$ cat src/rtl/samul_pkg.sv
// Shared definitions for the sequential divider that follows the samul multiplier.
// Holds the FSM state encoding, the operand widths and the divide-by-zero quotient.
package samul_pkg;

  localparam int DIVIDEND_W = 64;
  localparam int DIVISOR_W  = 32;

  // Quotient reported when the divisor is zero: saturate to all ones.
  localparam logic [DIVIDEND_W-1:0] QUOT_DIV0 = '1;

  typedef enum logic [1:0] {
    IDLE = 2'd0,
    RUN  = 2'd1,
    DONE = 2'd2
  } state_t;

endpackage

$ cat src/rtl/samul_div_step.sv
// One restoring-division step: shift the next dividend bit into the partial
// remainder and subtract the divisor when it fits. Purely combinational.
module samul_div_step
  import samul_pkg::*;
(
  input  logic [DIVISOR_W:0]   partial,
  input  logic                 dividend_msb,
  input  logic [DIVISOR_W-1:0] divisor,
  output logic [DIVISOR_W:0]   next_partial,
  output logic                 q_bit
);

  logic [DIVISOR_W:0] shifted;
  logic [DIVISOR_W:0] wide_divisor;

  // The partial remainder is always below the divisor, so the shifted value
  // fits in 33 bits and the compare/subtract can never overflow.
  always_comb begin
    shifted      = {partial[DIVISOR_W-1:0], dividend_msb};
    wide_divisor = {1'b0, divisor};
    if (shifted >= wide_divisor) begin
      next_partial = shifted - wide_divisor;
      q_bit        = 1'b1;
    end else begin
      next_partial = shifted;
      q_bit        = 1'b0;
    end
  end

endmodule

$ cat src/rtl/samul_div_sequential.sv
// Sequential 64/32 unsigned restoring divider with a fixed 64-cycle latency.
// The dividend register doubles as the quotient shift register: each step
// shifts the dividend left and drops the new quotient bit into the LSB.
// A zero divisor bypasses the iterations and completes one edge after start.
// Only DIVIDEND_W = 64 and DIVISOR_W = 32 are supported.
module samul_div_sequential #(
  parameter int DIVIDEND_W = 64,
  parameter int DIVISOR_W  = 32
) (
  input  logic                  slow_clk,
  input  logic                  rst,
  input  logic                  start,
  input  logic [DIVIDEND_W-1:0] dividend,
  input  logic [DIVISOR_W-1:0]  divisor,
  output logic                  busy,
  output logic                  done,
  output logic [DIVIDEND_W-1:0] quotient,
  output logic [DIVISOR_W-1:0]  remainder,
  output logic                  div_by_zero
);

  import samul_pkg::*;

  localparam logic [5:0] LAST_STEP = 6'd63;

  state_t state;
  state_t next_state;

  logic [DIVIDEND_W-1:0] dividend_reg;
  logic [DIVISOR_W-1:0]  divisor_reg;
  logic [DIVISOR_W:0]    partial;
  logic [5:0]            count;

  logic [DIVISOR_W:0]    step_partial;
  logic                  step_q_bit;
  logic                  accept;
  logic                  divisor_zero;
  logic                  last_step;

  samul_div_step u_step (
    .partial      (partial),
    .dividend_msb (dividend_reg[DIVIDEND_W-1]),
    .divisor      (divisor_reg),
    .next_partial (step_partial),
    .q_bit        (step_q_bit)
  );

  // Decode acceptance and completion conditions, then choose the next state.
  always_comb begin
    next_state   = state;
    accept       = 1'b0;
    divisor_zero = (divisor_reg == '0);
    last_step    = (count == LAST_STEP);
    case (state)
      IDLE, DONE: begin
        if (start) begin
          accept     = 1'b1;
          next_state = RUN;
        end else begin
          next_state = IDLE;
        end
      end
      RUN: begin
        if (divisor_zero || last_step) begin
          next_state = DONE;
        end
      end
      default: next_state = IDLE;
    endcase
  end

  // FSM state register.
  always_ff @(posedge slow_clk or posedge rst) begin
    if (rst) begin
      state <= IDLE;
    end else begin
      state <= next_state;
    end
  end

  // Operand capture, one restoring step per RUN cycle, and result loading.
  always_ff @(posedge slow_clk or posedge rst) begin
    if (rst) begin
      dividend_reg <= '0;
      divisor_reg  <= '0;
      partial      <= '0;
      count        <= '0;
      quotient     <= '0;
      remainder    <= '0;
      div_by_zero  <= 1'b0;
    end else if (accept) begin
      dividend_reg <= dividend;
      divisor_reg  <= divisor;
      partial      <= '0;
      count        <= '0;
    end else if (state == RUN) begin
      if (divisor_zero) begin
        quotient    <= QUOT_DIV0;
        remainder   <= dividend_reg[DIVISOR_W-1:0];
        div_by_zero <= 1'b1;
      end else begin
        dividend_reg <= {dividend_reg[DIVIDEND_W-2:0], step_q_bit};
        partial      <= step_partial;
        count        <= count + 6'd1;
        if (last_step) begin
          quotient    <= {dividend_reg[DIVIDEND_W-2:0], step_q_bit};
          remainder   <= step_partial[DIVISOR_W-1:0];
          div_by_zero <= 1'b0;
        end
      end
    end
  end

  assign busy = (state == RUN);
  assign done = (state == DONE);

endmodule

$ cat config.mk
export PLATFORM = asap7
export DESIGN_NAME = samul_div_sequential
export DESIGN_NICKNAME = d
export VERILOG_FILES = /design/src/rtl/samul_pkg.sv /design/src/rtl/samul_div_step.sv /design/src/rtl/samul_div_sequential.sv
export SDC_FILE = /design/constraint.sdc
export NUM_CORES = 1
export LEC_CHECK = 0
export BUFFER_PORTS_ARGS = -buffer_cell BUFx2_ASAP7_75t_R
export CORE_UTILIZATION = 35
export CORNER = BC
export CTS_BUF_LIST = BUFx8_ASAP7_75t_R
export DETAILED_ROUTE_END_ITERATION = 7
export RECOVER_POWER = 25
export SLEW_MARGIN = 30
export SYNTH_ARGS = -nofsm -noshare
export SYNTH_HDL_FRONTEND = slang
export SYNTH_SLANG_ARGS = --single-unit
$ cat constraint.sdc
# times in ps, capacitances in fF
create_clock -name slow_clk -period 690 [get_ports slow_clk]
set_clock_uncertainty 15 [all_clocks]
set_input_delay 103.5 -clock slow_clk [delete_from_list [all_inputs] [get_ports slow_clk]]
set_output_delay 103.5 -clock slow_clk [all_outputs]
set_load 1 [all_outputs]
After elaboration in Yosys (flattened, before gate mapping):

Index checks and enable logic that the tools add are counted.

* output and inout port bits: 99
* word-level logic and storage cells: 47
* input bits: 99
* register bits: 233

* add/subtract/negate cells: 2
* bitwise operators: 1
* magnitude comparators: 1
* equal/unequal tests: 5
* multiplexer cells: 22
* reduce and logical (&&, ||, !) cells: 8

Operators by type and width (number)
* $mux W64: 5
* $mux W32: 6
* $ge A33 B32 Y1: 1
* $logic_not A32 Y1: 1
* $sub A32 B32 Y32: 1
* $mux W6: 3
* $add A6 B1 Y6 const B: 1
* $eq A6 B6 Y1 const B: 1
* $mux W1: 6
* $pmux W2 S2: 1
* $reduce_bool A2 Y1: 2
* $reduce_and A3 Y1: 1
* $eq A2 B1 Y1 const B: 1
* $eq A2 B2 Y1 const B: 1
* $logic_not A2 Y1: 1
* $mux W2: 1
* $ne A2 B1 Y1 const B: 1
* $ne A2 B2 Y1 const B: 1
* $reduce_and A2 Y1: 1
* $reduce_or A2 Y1: 1
* $logic_or A1 B1 Y1: 1
* $not A1 Y1: 1

Longest topological paths before layout:

Gate-level depths: netlist of run 1.

* depth after elaboration: 5
* gate-level depth with buffers: 13
* gate-level depth less buffers: 12

Cells and area by module:

A second synthesis of run 1 with hierarchy kept.

* cells, all modules: 1551
* area, all modules: 218.700 um^2

Modules (own cells, without submodules)
* samul_div_sequential: seq. area each 88.705 um^2, times used 1, cells each 1112, area each 170.790 um^2
* samul_div_step: seq. area each 0.000 um^2, times used 1, cells each 439, area each 47.910 um^2

Worst setup path before layout of run 1:

No wires, ideal clock.

* path kind: register -> register
* from: reg divisor_reg[0]
* to: reg remainder[26]
* data required time: 660.3 ps
* clock period less this slack: 329.9 ps
* setup time: 14.7 ps
* stages on the path, launching flop included: 13
* path slack: 360.1 ps
* arrival: 300.2 ps
* buffers on the path: 0
* cell sequence: DFFASRHQNx1 -> INVx1 -> AND2x2 -> FAx1 -> MAJx2 -> OA211x2 -> OR2x2 -> AO221x1 -> AO221x1 -> XOR2x2 -> AO21x1 -> AND3x1 -> OA31x2

* cells in the longest elaborated chain, start to end: 4
* elaborated cells on any way between the ends: 8
* classes of those cells: 1 x add/sub; 1 x order compare; 3 x mux; 3 x reduce/logical

RTL lines
* start: declaration: line samul_div_sequential.sv:30 `logic [DIVISOR_W-1:0] divisor_reg;`
* start signal: assignment: line samul_div_sequential.sv:93 `divisor_reg <= divisor;`
* $sub A32 B32 Y32 or $ge A33 B32 Y1 (tied branches): line samul_div_step.sv:22, samul_div_step.sv:21
* $mux W32: line samul_div_step.sv:21 `if (shifted >= wide_divisor) begin`
* $mux W32: line samul_div_sequential.sv:105 `if (last_step) begin`
* $mux W32: line samul_div_sequential.sv:97 `if (divisor_zero) begin`
* end signal: assignment: line samul_div_sequential.sv:99 `remainder <= dividend_reg[DIVISOR_W-1:0];`
* end signal: assignment: line samul_div_sequential.sv:107 `remainder <= step_partial[DIVISOR_W-1:0];`
* end: declaration: line samul_div_sequential.sv:18 `output logic [DIVISOR_W-1:0] remainder,`

Parallel ways exist; a longest one is shown, timed or not. The select of a mux whose other input is x is not followed.
A chain may end at the register's enable or synchronous reset.

Final worst setup path of run 1:

* from: reg divisor_reg[14]
* to: reg dividend_reg[0]

* cells in the longest elaborated chain, start to end: 5
* elaborated cells on any way between the ends: 8
* classes of those cells: 1 x order compare; 1 x eq/ne; 4 x mux; 2 x reduce/logical

RTL lines
* $ge A33 B32 Y1: line samul_div_step.sv:21
* $mux W1: line samul_div_step.sv:21
* $mux W64: line samul_div_sequential.sv:97
* $mux W64: line samul_div_sequential.sv:96 `end else if (state == RUN) begin`
* $mux W64: line samul_div_sequential.sv:91 `end else if (accept) begin`
* end signal: assignment: line samul_div_sequential.sv:92 `dividend_reg <= dividend;`
* end signal: assignment: line samul_div_sequential.sv:102 `dividend_reg <= {dividend_reg[DIVIDEND_W-2:0], step_q_bit};`
* end: declaration: line samul_div_sequential.sv:29 `logic [DIVIDEND_W-1:0] dividend_reg;`

Parallel ways exist; a longest one is shown, timed or not. The select of a mux whose other input is x is not followed.

==> flow_summary.json, run 1 <==
{
  "outcome": "completed",
  "die_area_um2": 694,
  "crit_fanout": 59,
  "drive_above_1_share_pct": 32.2,
  "netlist_top_cells_area": "DFFASRHQNx1 (43%), AO21x1 (8.8%), OA211x2 (4.3%), INVx1 (4.3%), AOI22x1 (3.6%)",
  "rsz0062_at_grt": "no",
  "cts_made_buffers": 29,
  "setup_viol": 0,
  "synth_seq_area_share_pct": 42.6,
  "seq_power_share_pct": 31.2,
  "final.setup.tns_ps": 0,
  "die_w_um": 26.4,
  "max_clock_freq_mhz": 2270,
  "wl_mm": 5.46,
  "drc": 0,
  "place_hpwl_mm": 3.98,
  "yosys_warnings": 1,
  "critPathRequiredTime_ps": 725,
  "n_fill_cell": 2903,
  "hold_viol_final": 0,
  "cap_violations": 0,
  "drtIter0Drc": 399,
  "cts-root-buf": "BUFx8",
  "synth_area_um2": 208,
  "period_share_pct": 63.8,
  "power_report.internal_total_mw": 1.76,
  "die_h_um": 26.4,
  "avgSynthCellArea_um2": 0.141,
  "top_level_ports": 198,
  "cts_resized": 0,
  "final_nets": 1954,
  "viasPerCell": 7.66,
  "synth.distinct_cells": 49,
  "p_total_mw": 2.86,
  "period_minus_slack_ps": 440,
  "cts.clk_slew.worst_paths_ps": 11,
  "hp-class": "reg -> reg",
  "peakVddDrop_mv": 3.19,
  "relSlewSlack_pct": 25.6,
  "cts_tree": "done",
  "static-leakage-power_nw": 124,
  "cts_buffer_depth": 3,
  "switching_power_mw": 1.10,
  "endpoint_kind": "flip-flop",
  "initial_core_util_pct": 35.5,
  "critPathLaunchType": "flip-flop",
  "cts_hold_buf": 0,
  "grt.overflow.total": 0,
  "p_sw_share_pct": 38.5,
  "post-cts-setup-buffers": 0,
  "cts_sinks": 233,
  "rrSetupSlack_ps": 250,
  "arrival_ps": 475,
  "clk_latency_ps": 65,
  "grt_pass1_wl_mm": 8.14,
  "pwr-share-clk_pct": 14.3,
  "drt-pass1-iter-count": 5,
  "core-area_um2": 584,
  "grt_pass1_vias": 13900,
  "diodes": 0,
  "synth_top_area_share_pct": 42.6,
  "grt_max_degree": 96,
  "ys_ff_latch": 233,
  "synth_top_cell_by_area": "DFFASRHQNx1",
  "gp_congestion": 0.591,
  "tightest_slew_ps": 238,
  "crit_type": "reg -> reg",
  "wl_per_cell_um": 2.67,
  "rows": 89,
  "syn_inst": 1477,
  "htree_levels": 1,
  "area_growth_pct": 14.7,
  "p_comb_share_pct": 54.5,
  "io_buffer_count": 197,
  "track_usage_pct": 9.15,
  "slew_violations": 0,
  "layout_common_cells": "DFFASRHQNx1 (233), TIEHIx1 (233), INVx1 (210), AO21x1 (208), BUFx2 (202)",
  "antenna_left": 0,
  "p_per_area_mw_per_mm2": 12000,
  "num_vias": 15700
}
-- per-layer routing --
metal  vias to the layer above  GRT usage, %  share of wire (%)  routed length, µm
M7                           -             0                  0                  0
M6                           0             0                  0                  0
M5                           0          1.61                2.8                154
M4                         138          2.52                 10                564
M3                        1048          18.9                 50               2720
M2                        8929          21.6                 37               2020
M1                        5539             -                  -                  -
-- stage by stage --
| step | area, µm² | hold WS [ps] | utilization, % | std cells | setup WS [ps] |
|---|---|---|---|---|---|
| 5_1_grt | 238 | 19.4 | 40.7 | 2044 | 240 |
| 6_report | 238 | 22.4 | 40.7 | 2044 | 250 |
| 2_1_floorplan | 218 | 21.9 | - | 1709 | 129 |
| 3_3_place_gp | 230 | 23.1 | 39.3 | 1992 | 241 |
| 3_5_place_dp | 231 | 23.3 | 39.5 | 1995 | 234 |
| 4_1_cts | 237 | 22.8 | 40.6 | 2038 | 233 |
-- critical path, cell delays in order (launching register included) --
cell and delay, ps:
DFFASRHQNx1 67, AND4x1 26, AND5x1 30, AND3x1 43, NAND2x2 34, NAND2x2 67, BUFx6f 40, AND2x2 31
AO32x1 23, AO21x1 12
-- power by group through the flow --
| stage | clock network (mW) | logic [mW] | registers, mW |
|---|---|---|---|
| 2_1_floorplan | 0 | 1.40 | 0.849 |
| 3_3_place_gp | 0 | 1.54 | 0.900 |
| 3_5_place_dp | 0 | 1.55 | 0.903 |
| 4_1_cts | 0.414 | 1.56 | 0.894 |
| 5_1_grt | 0.433 | 1.62 | 0.906 |
| 6_report | 0.410 | 1.56 | 0.893 |
-- final timing paths --
kind | from | cells past startpoint | endpoint
worst max-delay path | divisor_reg[14] | 9 | dividend_reg[0]
worst min-delay path | dividend_reg[15] | 1 | quotient[16]
worst max register to register | divisor_reg[14] | 9 | dividend_reg[0]
worst min register to register | dividend_reg[15] | 1 | quotient[16]
max in group asynchronous | rst | 5 | quotient[2]
min in group asynchronous | rst | 2 | quotient[57]
-- Yosys cell counts (all sizes together) --
| cell type | count |
|---|---|
| AO32 | 20 |
| NAND2 | 81 |
| AO31 | 2 |
| INV | 205 |
| OR2 | 32 |
| OAI21 | 9 |
| AO21 | 210 |
| OAI22 | 1 |
| NAND3 | 6 |
| BUF | 100 |
| AND4 | 20 |
| XNOR2 | 68 |
| NOR3 | 2 |
| MAJ | 7 |
| AOI211 | 2 |
| AND3 | 80 |
| OR3 | 20 |
| AOI21 | 3 |
| AO22 | 11 |
| OA22 | 1 |
| NOR2 | 26 |
| FA | 1 |
| AND2 | 84 |
| OA31 | 10 |
| OA211 | 77 |
| TIEHI | 1 |
| AOI221 | 2 |
| OA21 | 65 |
| AO211 | 4 |
| AOI22 | 51 |
| AO222 | 1 |
| OR4 | 5 |
| AND5 | 6 |
| AO221 | 20 |
| XOR2 | 11 |
| DFFASRHQN | 233 |
-- area by class of cell --
cell class	instances	area, µm²	area share [%]
Clock buffer	34	5.95	2.50
Clock inverter	9	0.467	0.196
Timing Repair Buffer	214	17.0	7.13
Inverter	205	9.03	3.79
Tie cell	233	10.2	4.28
Tap cell	178	5.19	2.18
Sequential cell	233	88.3	37.1
Multi-Input combinational cell	938	102	42.8
-- logic make-up (layout without fill, tap and decap cells) --
kind of cell	Yosys count	after routing	synth area share (%)
AO/OA/AOI/OAI	489	489	26.2
XOR/XNOR	79	79	6.26
adder cells (fa/ha/maj)	8	8	0.541
buffers and inverters	305	462	8.47
flip-flops	233	233	42.6
other	1	233	0.0211
AND/OR/NAND/NOR	362	362	16.0
(Power assumes the default switching activity.)
==> run 2, diff against run 1 <==
==> constraint.sdc (replaced) <==
# times in ps, capacitances in fF
create_clock -name slow_clk -period 440 [get_ports slow_clk]
set_clock_uncertainty 15 [all_clocks]
set_input_delay 66 -clock slow_clk [delete_from_list [all_inputs] [get_ports slow_clk]]
set_output_delay 66 -clock slow_clk [all_outputs]
set_load 1 [all_outputs]
==> run 2 against run 1 <==
Compared with the run above: the run now ends with capacitance limit, slew limit unresolved; count of clock-buffer cells in the layout increased by 2; wire length increased by 3.1%; first-iteration DRC count fell by 8.0%; hold slack worse by 18 ps; critical endpoint is now partial[4]; sequential power is 57% higher; maximum frequency up 17%; non-clock buffer count rose by 92.
==> flow_summary.json, run 2 (synthesized netlist as in run 1, its figures left out) <==
{
  "viasPerCell": 7.51,
  "static-leakage-power_nw": 127,
  "setup_slack_ps": 63.2,
  "endpoint_kind": "flip-flop",
  "initial_core_util_pct": 35.5,
  "hold_viol_final": 0,
  "p_total_mw": 4.55,
  "dp_slack_ps": 71.1,
  "place_hpwl_mm": 4.14,
  "top_level_ports": 198,
  "cap_violations": 1,
  "track_usage_pct": 9.48,
  "path_common_cell": "AO21x2",
  "grt.overflow.total": 0,
  "drive_above_1_share_pct": 35.7,
  "cts_made_buffers": 29,
  "crit_type": "reg -> reg",
  "antenna_left": 0,
  "setup_viol": 0,
  "final_core_util_pct": 41.9,
  "max_clock_freq_mhz": 2650,
  "gp_congestion": 0.597,
  "grt_max_degree": 80,
  "layout_commonest_cell": "BUFx2",
  "cts_buffer_depth": 3,
  "die_w_um": 26.4,
  "io_buffer_count": 197,
  "slowest_delay_ps": 66,
  "grt_pass1_wl_mm": 8.46,
  "tightest_slew_ps": 530,
  "htree_levels": 1,
  "clk_latency_ps": 66,
  "arrival_ps": 413,
  "drtIter0Drc": 367,
  "cts-root-buf": "BUFx8",
  "cts_tree": "done",
  "violations": "capacitance limit, slew limit",
  "crit_fanout": 21,
  "post-cts-setup-buffers": 0,
  "wl_mm": 5.63,
  "n_fill_cell": 2953,
  "p_per_area_mw_per_mm2": 18600,
  "die_h_um": 26.4,
  "cts.clk_slew.worst_paths_ps": 12,
  "cts_sinks": 233,
  "crit_chain": "XNOR2x1 > AND2x2 > AND3x1 > OA211x2 > OR4x1 > AO21x2 > AO21x2 > BUFx6f > NAND2x1 > XNOR2x2 > OAI21x1",
  "diodes": 0,
  "hold_slack_ps": 4.06,
  "rsz0062_at_grt": "no",
  "critPathRequiredTime_ps": 476,
  "die_area_um2": 694,
  "relSlewSlack_pct": -65.6,
  "final.setup.tns_ps": 0,
  "core-area_um2": 584,
  "drt-pass1-iter-count": 4,
  "hp-class": "in -> reg",
  "outcome": "complete, but fails checks",
  "drc": 0,
  "period_minus_slack_ps": 377,
  "peakVddDrop_mv": 4.22,
  "crit_slowest_cell": "DFFASRHQNx1",
  "wl_per_cell_um": 2.62,
  "layout_common_cells": "BUFx2 (281), DFFASRHQNx1 (233), TIEHIx1 (233), INVx1 (211), AO21x1 (208)",
  "grt_pass1_vias": 14500,
  "critPathLaunchType": "flip-flop",
  "slew_violations": 80,
  "area_growth_pct": 18.0,
  "final_nets": 2046,
  "rows": 89,
  "period_share_pct": 85.6,
  "num_vias": 16100
}
run 2: changes by cell type in the layout (fill, tap and decap cells not counted), sizes merged:
cell  previous run  this run
BUF            248       342
INV            214       222
run 2: cell type report:
cell class                 instances  area (µm²)  share of cell area, %
inverter                         205        9.03                   3.69
tie                              233        10.2                   4.16
clock inverter                    17       0.933                  0.381
sequential                       233        88.3                   36.1
clock buffer                      36        6.30                   2.57
tap                              178        5.19                   2.12
multi-input combinational        938         102                   41.6
timing repair buffer             306        23.0                   9.40
run 2: routing by layer:
layer	part of all wire (%)	up-vias	track usage, %	wire (µm)
M3	50	1102	19.5	2790
M1	-	5733	-	-
M4	11	136	2.63	631
M2	36	9152	22.4	2050
M5	2.8	0	1.67	155
M6	0	0	0	0
M7	0	-	0	0
run 2: critical path, delay by kind of cell, from the launching register on:
| family | cells | cell delay (ps) |
|---|---|---|
| flip-flops | 1 | 66 |
| AND/OR/NAND/NOR | 4 | 81 |
| AO/OA/AOI/OAI | 4 | 106 |
| XOR/XNOR | 2 | 53 |
| buffers and inverters | 1 | 30 |
run 2: report_power, final:
part / internal, mW / switching (mW)
registers: 1.08 / 0.315
logic: 1.34 / 1.12
clock network: 0.379 / 0.308
total: 2.80 / 1.75
run 2: timing repair:
item / in CTS / in global routing
gates resized for setup: 0 / 0
hold buffers: 80 / 1
hold endpoints to repair: 80 / 1
run 2: metrics by stage:
stage	cells	cell area, µm²
2_1_floorplan	1709	218
3_3_place_gp	2012	232
3_5_place_dp	2012	232
4_1_cts	2145	245
5_1_grt	2146	245
6_report	2146	245
run 2: final timing paths:
kind                             startpoint               end  slack (ps)  depth (start not counted)
max reg2reg                 divisor_reg[15]        partial[4]          63                         11
min in group asynchronous               rst   divisor_reg[26]         115                          2
min reg2reg                dividend_reg[44]      quotient[45]          23                          1
max in group asynchronous               rst       quotient[5]          74                          3
min                            dividend[60]  dividend_reg[60]           4                          2
max                         divisor_reg[15]        partial[4]          63                         11
==> run 3, diff against run 2 <==
--- a/config.mk
+++ b/config.mk
@@ -9,6 +9,7 @@
 export CORE_UTILIZATION = 35
 export CORNER = BC
 export CTS_BUF_LIST = BUFx8_ASAP7_75t_R
+export CTS_CLUSTER_DIAMETER = 5
 export DETAILED_ROUTE_END_ITERATION = 7
 export RECOVER_POWER = 25
 export SLEW_MARGIN = 30
==> constraint.sdc (replaced) <==
# times in ps, capacitances in fF
create_clock -name slow_clk -period 326 [get_ports slow_clk]
set_clock_uncertainty 15 [all_clocks]
set_input_delay 48.9 -clock slow_clk [delete_from_list [all_inputs] [get_ports slow_clk]]
set_output_delay 48.9 -clock slow_clk [all_outputs]
set_load 1 [all_outputs]
==> run 3 against run 2 <==
Compared with the run above: the run ends with capacitance limit, slew limit, setup timing unresolved; clock power increased by 69%; largest power group unchanged; sequential cell count unchanged; die area unchanged; total power increased by 48%; maximum frequency increased by 15%; non-clock buffer count increased by 199.
==> flow_summary.json, run 3 (synthesized netlist as in run 1, its figures left out) <==
{
  "setup_slack_ps": -1.56,
  "grt_pass1_vias": 15500,
  "reg2reg_depth": 11,
  "drt-m2-wl_mm": 2.06,
  "seq_power_share_pct": 27.0,
  "cts_tree": "done",
  "drive_above_1_share_pct": 42.5,
  "slew_violations": 56,
  "cap_violations": 1,
  "relSlewSlack_pct": -24.0,
  "rsz0062_at_grt": "yes",
  "layout_commonest_cell": "BUFx2",
  "setup_viol": 4,
  "p_total_mw": 6.73,
  "hp-class": "in -> reg",
  "rows": 89,
  "critPathRequiredTime_ps": 361,
  "max_clock_freq_mhz": 3050,
  "grt_pass1_wl_mm": 8.65,
  "critPathLaunchType": "flip-flop",
  "hold_viol_final": 0,
  "power_report.internal_total_mw": 4.20,
  "routed.top_layer": "M5",
  "outcome": "complete, but fails checks",
  "antenna_left": 0,
  "p_comb_share_pct": 55.8,
  "final_nets": 2256,
  "rr_endpoint": "remainder[2]",
  "crit_type": "reg -> reg",
  "drc": 0,
  "tightest_slew_ps": 397,
  "arrival_ps": 362,
  "die_w_um": 26.4,
  "num_vias": 17000,
  "dr_wl_m3_mm": 2.87,
  "peakVddDrop_mv": 6.48,
  "cts_buffer_depth": 3,
  "pwr-share-clk_pct": 17.3,
  "diodes": 0,
  "crit_fanout": 20,
  "drt-pass1-iter-count": 4,
  "p_per_area_mw_per_mm2": 25300,
  "wl_mm": 5.76,
  "drtIter0Drc": 397,
  "p_sw_share_pct": 37.7,
  "cts.clk_slew.worst_paths_ps": 11,
  "violations": "capacitance limit, slew limit, setup timing",
  "cts_sinks": 233,
  "layout_common_cells": "BUFx2 (380), DFFASRHQNx1 (233), TIEHIx1 (233), AO21x1 (208), INVx1 (207)",
  "viasPerCell": 7.20,
  "wl_per_cell_um": 2.44,
  "period_minus_slack_ps": 328,
  "min_from": "start",
  "core-area_um2": 584,
  "dr_wl_m4_um": 664,
  "hold_slack_ps": 5.58,
  "static-leakage-power_nw": 145,
  "final.setup.tns_ps": -3.71,
  "rrSetupSlack_ps": -2,
  "track_usage_pct": 9.76,
  "initial_core_util_pct": 35.5,
  "grt.overflow.total": 0,
  "switching_power_mw": 2.54,
  "place_hpwl_mm": 4.33,
  "top_level_ports": 198,
  "endpoint_kind": "flip-flop",
  "die_h_um": 26.4,
  "cts_made_buffers": 40,
  "hold_depth": 3,
  "period_share_pct": 100,
  "area_growth_pct": 28.0,
  "htree_levels": 2,
  "gp_congestion": 0.613,
  "io_buffer_count": 197,
  "grt_max_degree": 56,
  "clk_latency_ps": 64,
  "die_area_um2": 694,
  "whs_endpoint": "dividend_reg[0]",
  "r2r-start": "divisor_reg[20]",
  "cts-root-buf": "BUFx8"
}
run 3: routing by layer:
metal	track usage [%]	vias to the layer above
M2	22.3	9534
M1	-	6152
M3	20.4	1158
M4	2.68	159
M5	2.11	0
M6	0	0
M7	0	-
run 3: power by group through the flow:
stage	Clock, mW	Combinational [mW]	Sequential, mW
finish	1.16	3.76	1.82
global route	1.21	3.90	1.84
CTS	1.17	3.63	1.83
detailed placement	0	3.57	1.84
global placement	0	3.55	1.84
floorplan	0	2.97	1.79
run 3: layout make-up:
class | instances | area (µm²)
Clock buffer | 46 | 8.05
Clock inverter | 23 | 2.17
Fill cell | 3067 | 318
Inverter | 205 | 9.03
Multi-Input combinational cell | 938 | 103
Sequential cell | 233 | 88.3
Tap cell | 178 | 5.19
Tie cell | 233 | 10.2
Timing Repair Buffer | 505 | 40.2
run 3: what timing repair did:
item                       CTS  global route
gates resized for setup      1            10
setup buffers                0            14
setup endpoints to repair    1            31
cloned                       0             1
hold endpoints to repair   146             0
hold buffers               181             0
pin swaps                    0             7
run 3: how the worst max path moves through the flow:
stage	startpoint	slack, ps	to
finish	divisor_reg[20]	-2	remainder[2]
CTS	divisor_reg[22]	0.2	remainder[29]
global placement	divisor_reg[0]	6	remainder[26]
detailed placement	divisor_reg[0]	4	remainder[26]
global route	divisor_reg[0]	-8	remainder[26]
floorplan	divisor_reg[0]	0.4	remainder[26]
run 3: through the flow:
stage	setup WS (ps)	cell area [µm²]	cells	util (%)
after CTS	0.186	264	2346	45.1
after global placement	5.74	240	2096	41.1
final	-1.56	266	2361	45.5
after floorplan	0.419	218	1709	-
after global routing	-8.10	266	2361	45.5
after detailed placement	3.95	240	2096	41.1
run 3: worst max-delay path, stage by stage (launching register included):
cell	delay [ps]
DFFASRHQNx1	53
XNOR2x2	35
AND4x1	17
AND2x4	15
OA211x2	25
OR4x1	23
AO21x2	21
AO21x2	23
BUFx6f	20
AND2x2	26
XNOR2x1	11
AO21x1	17
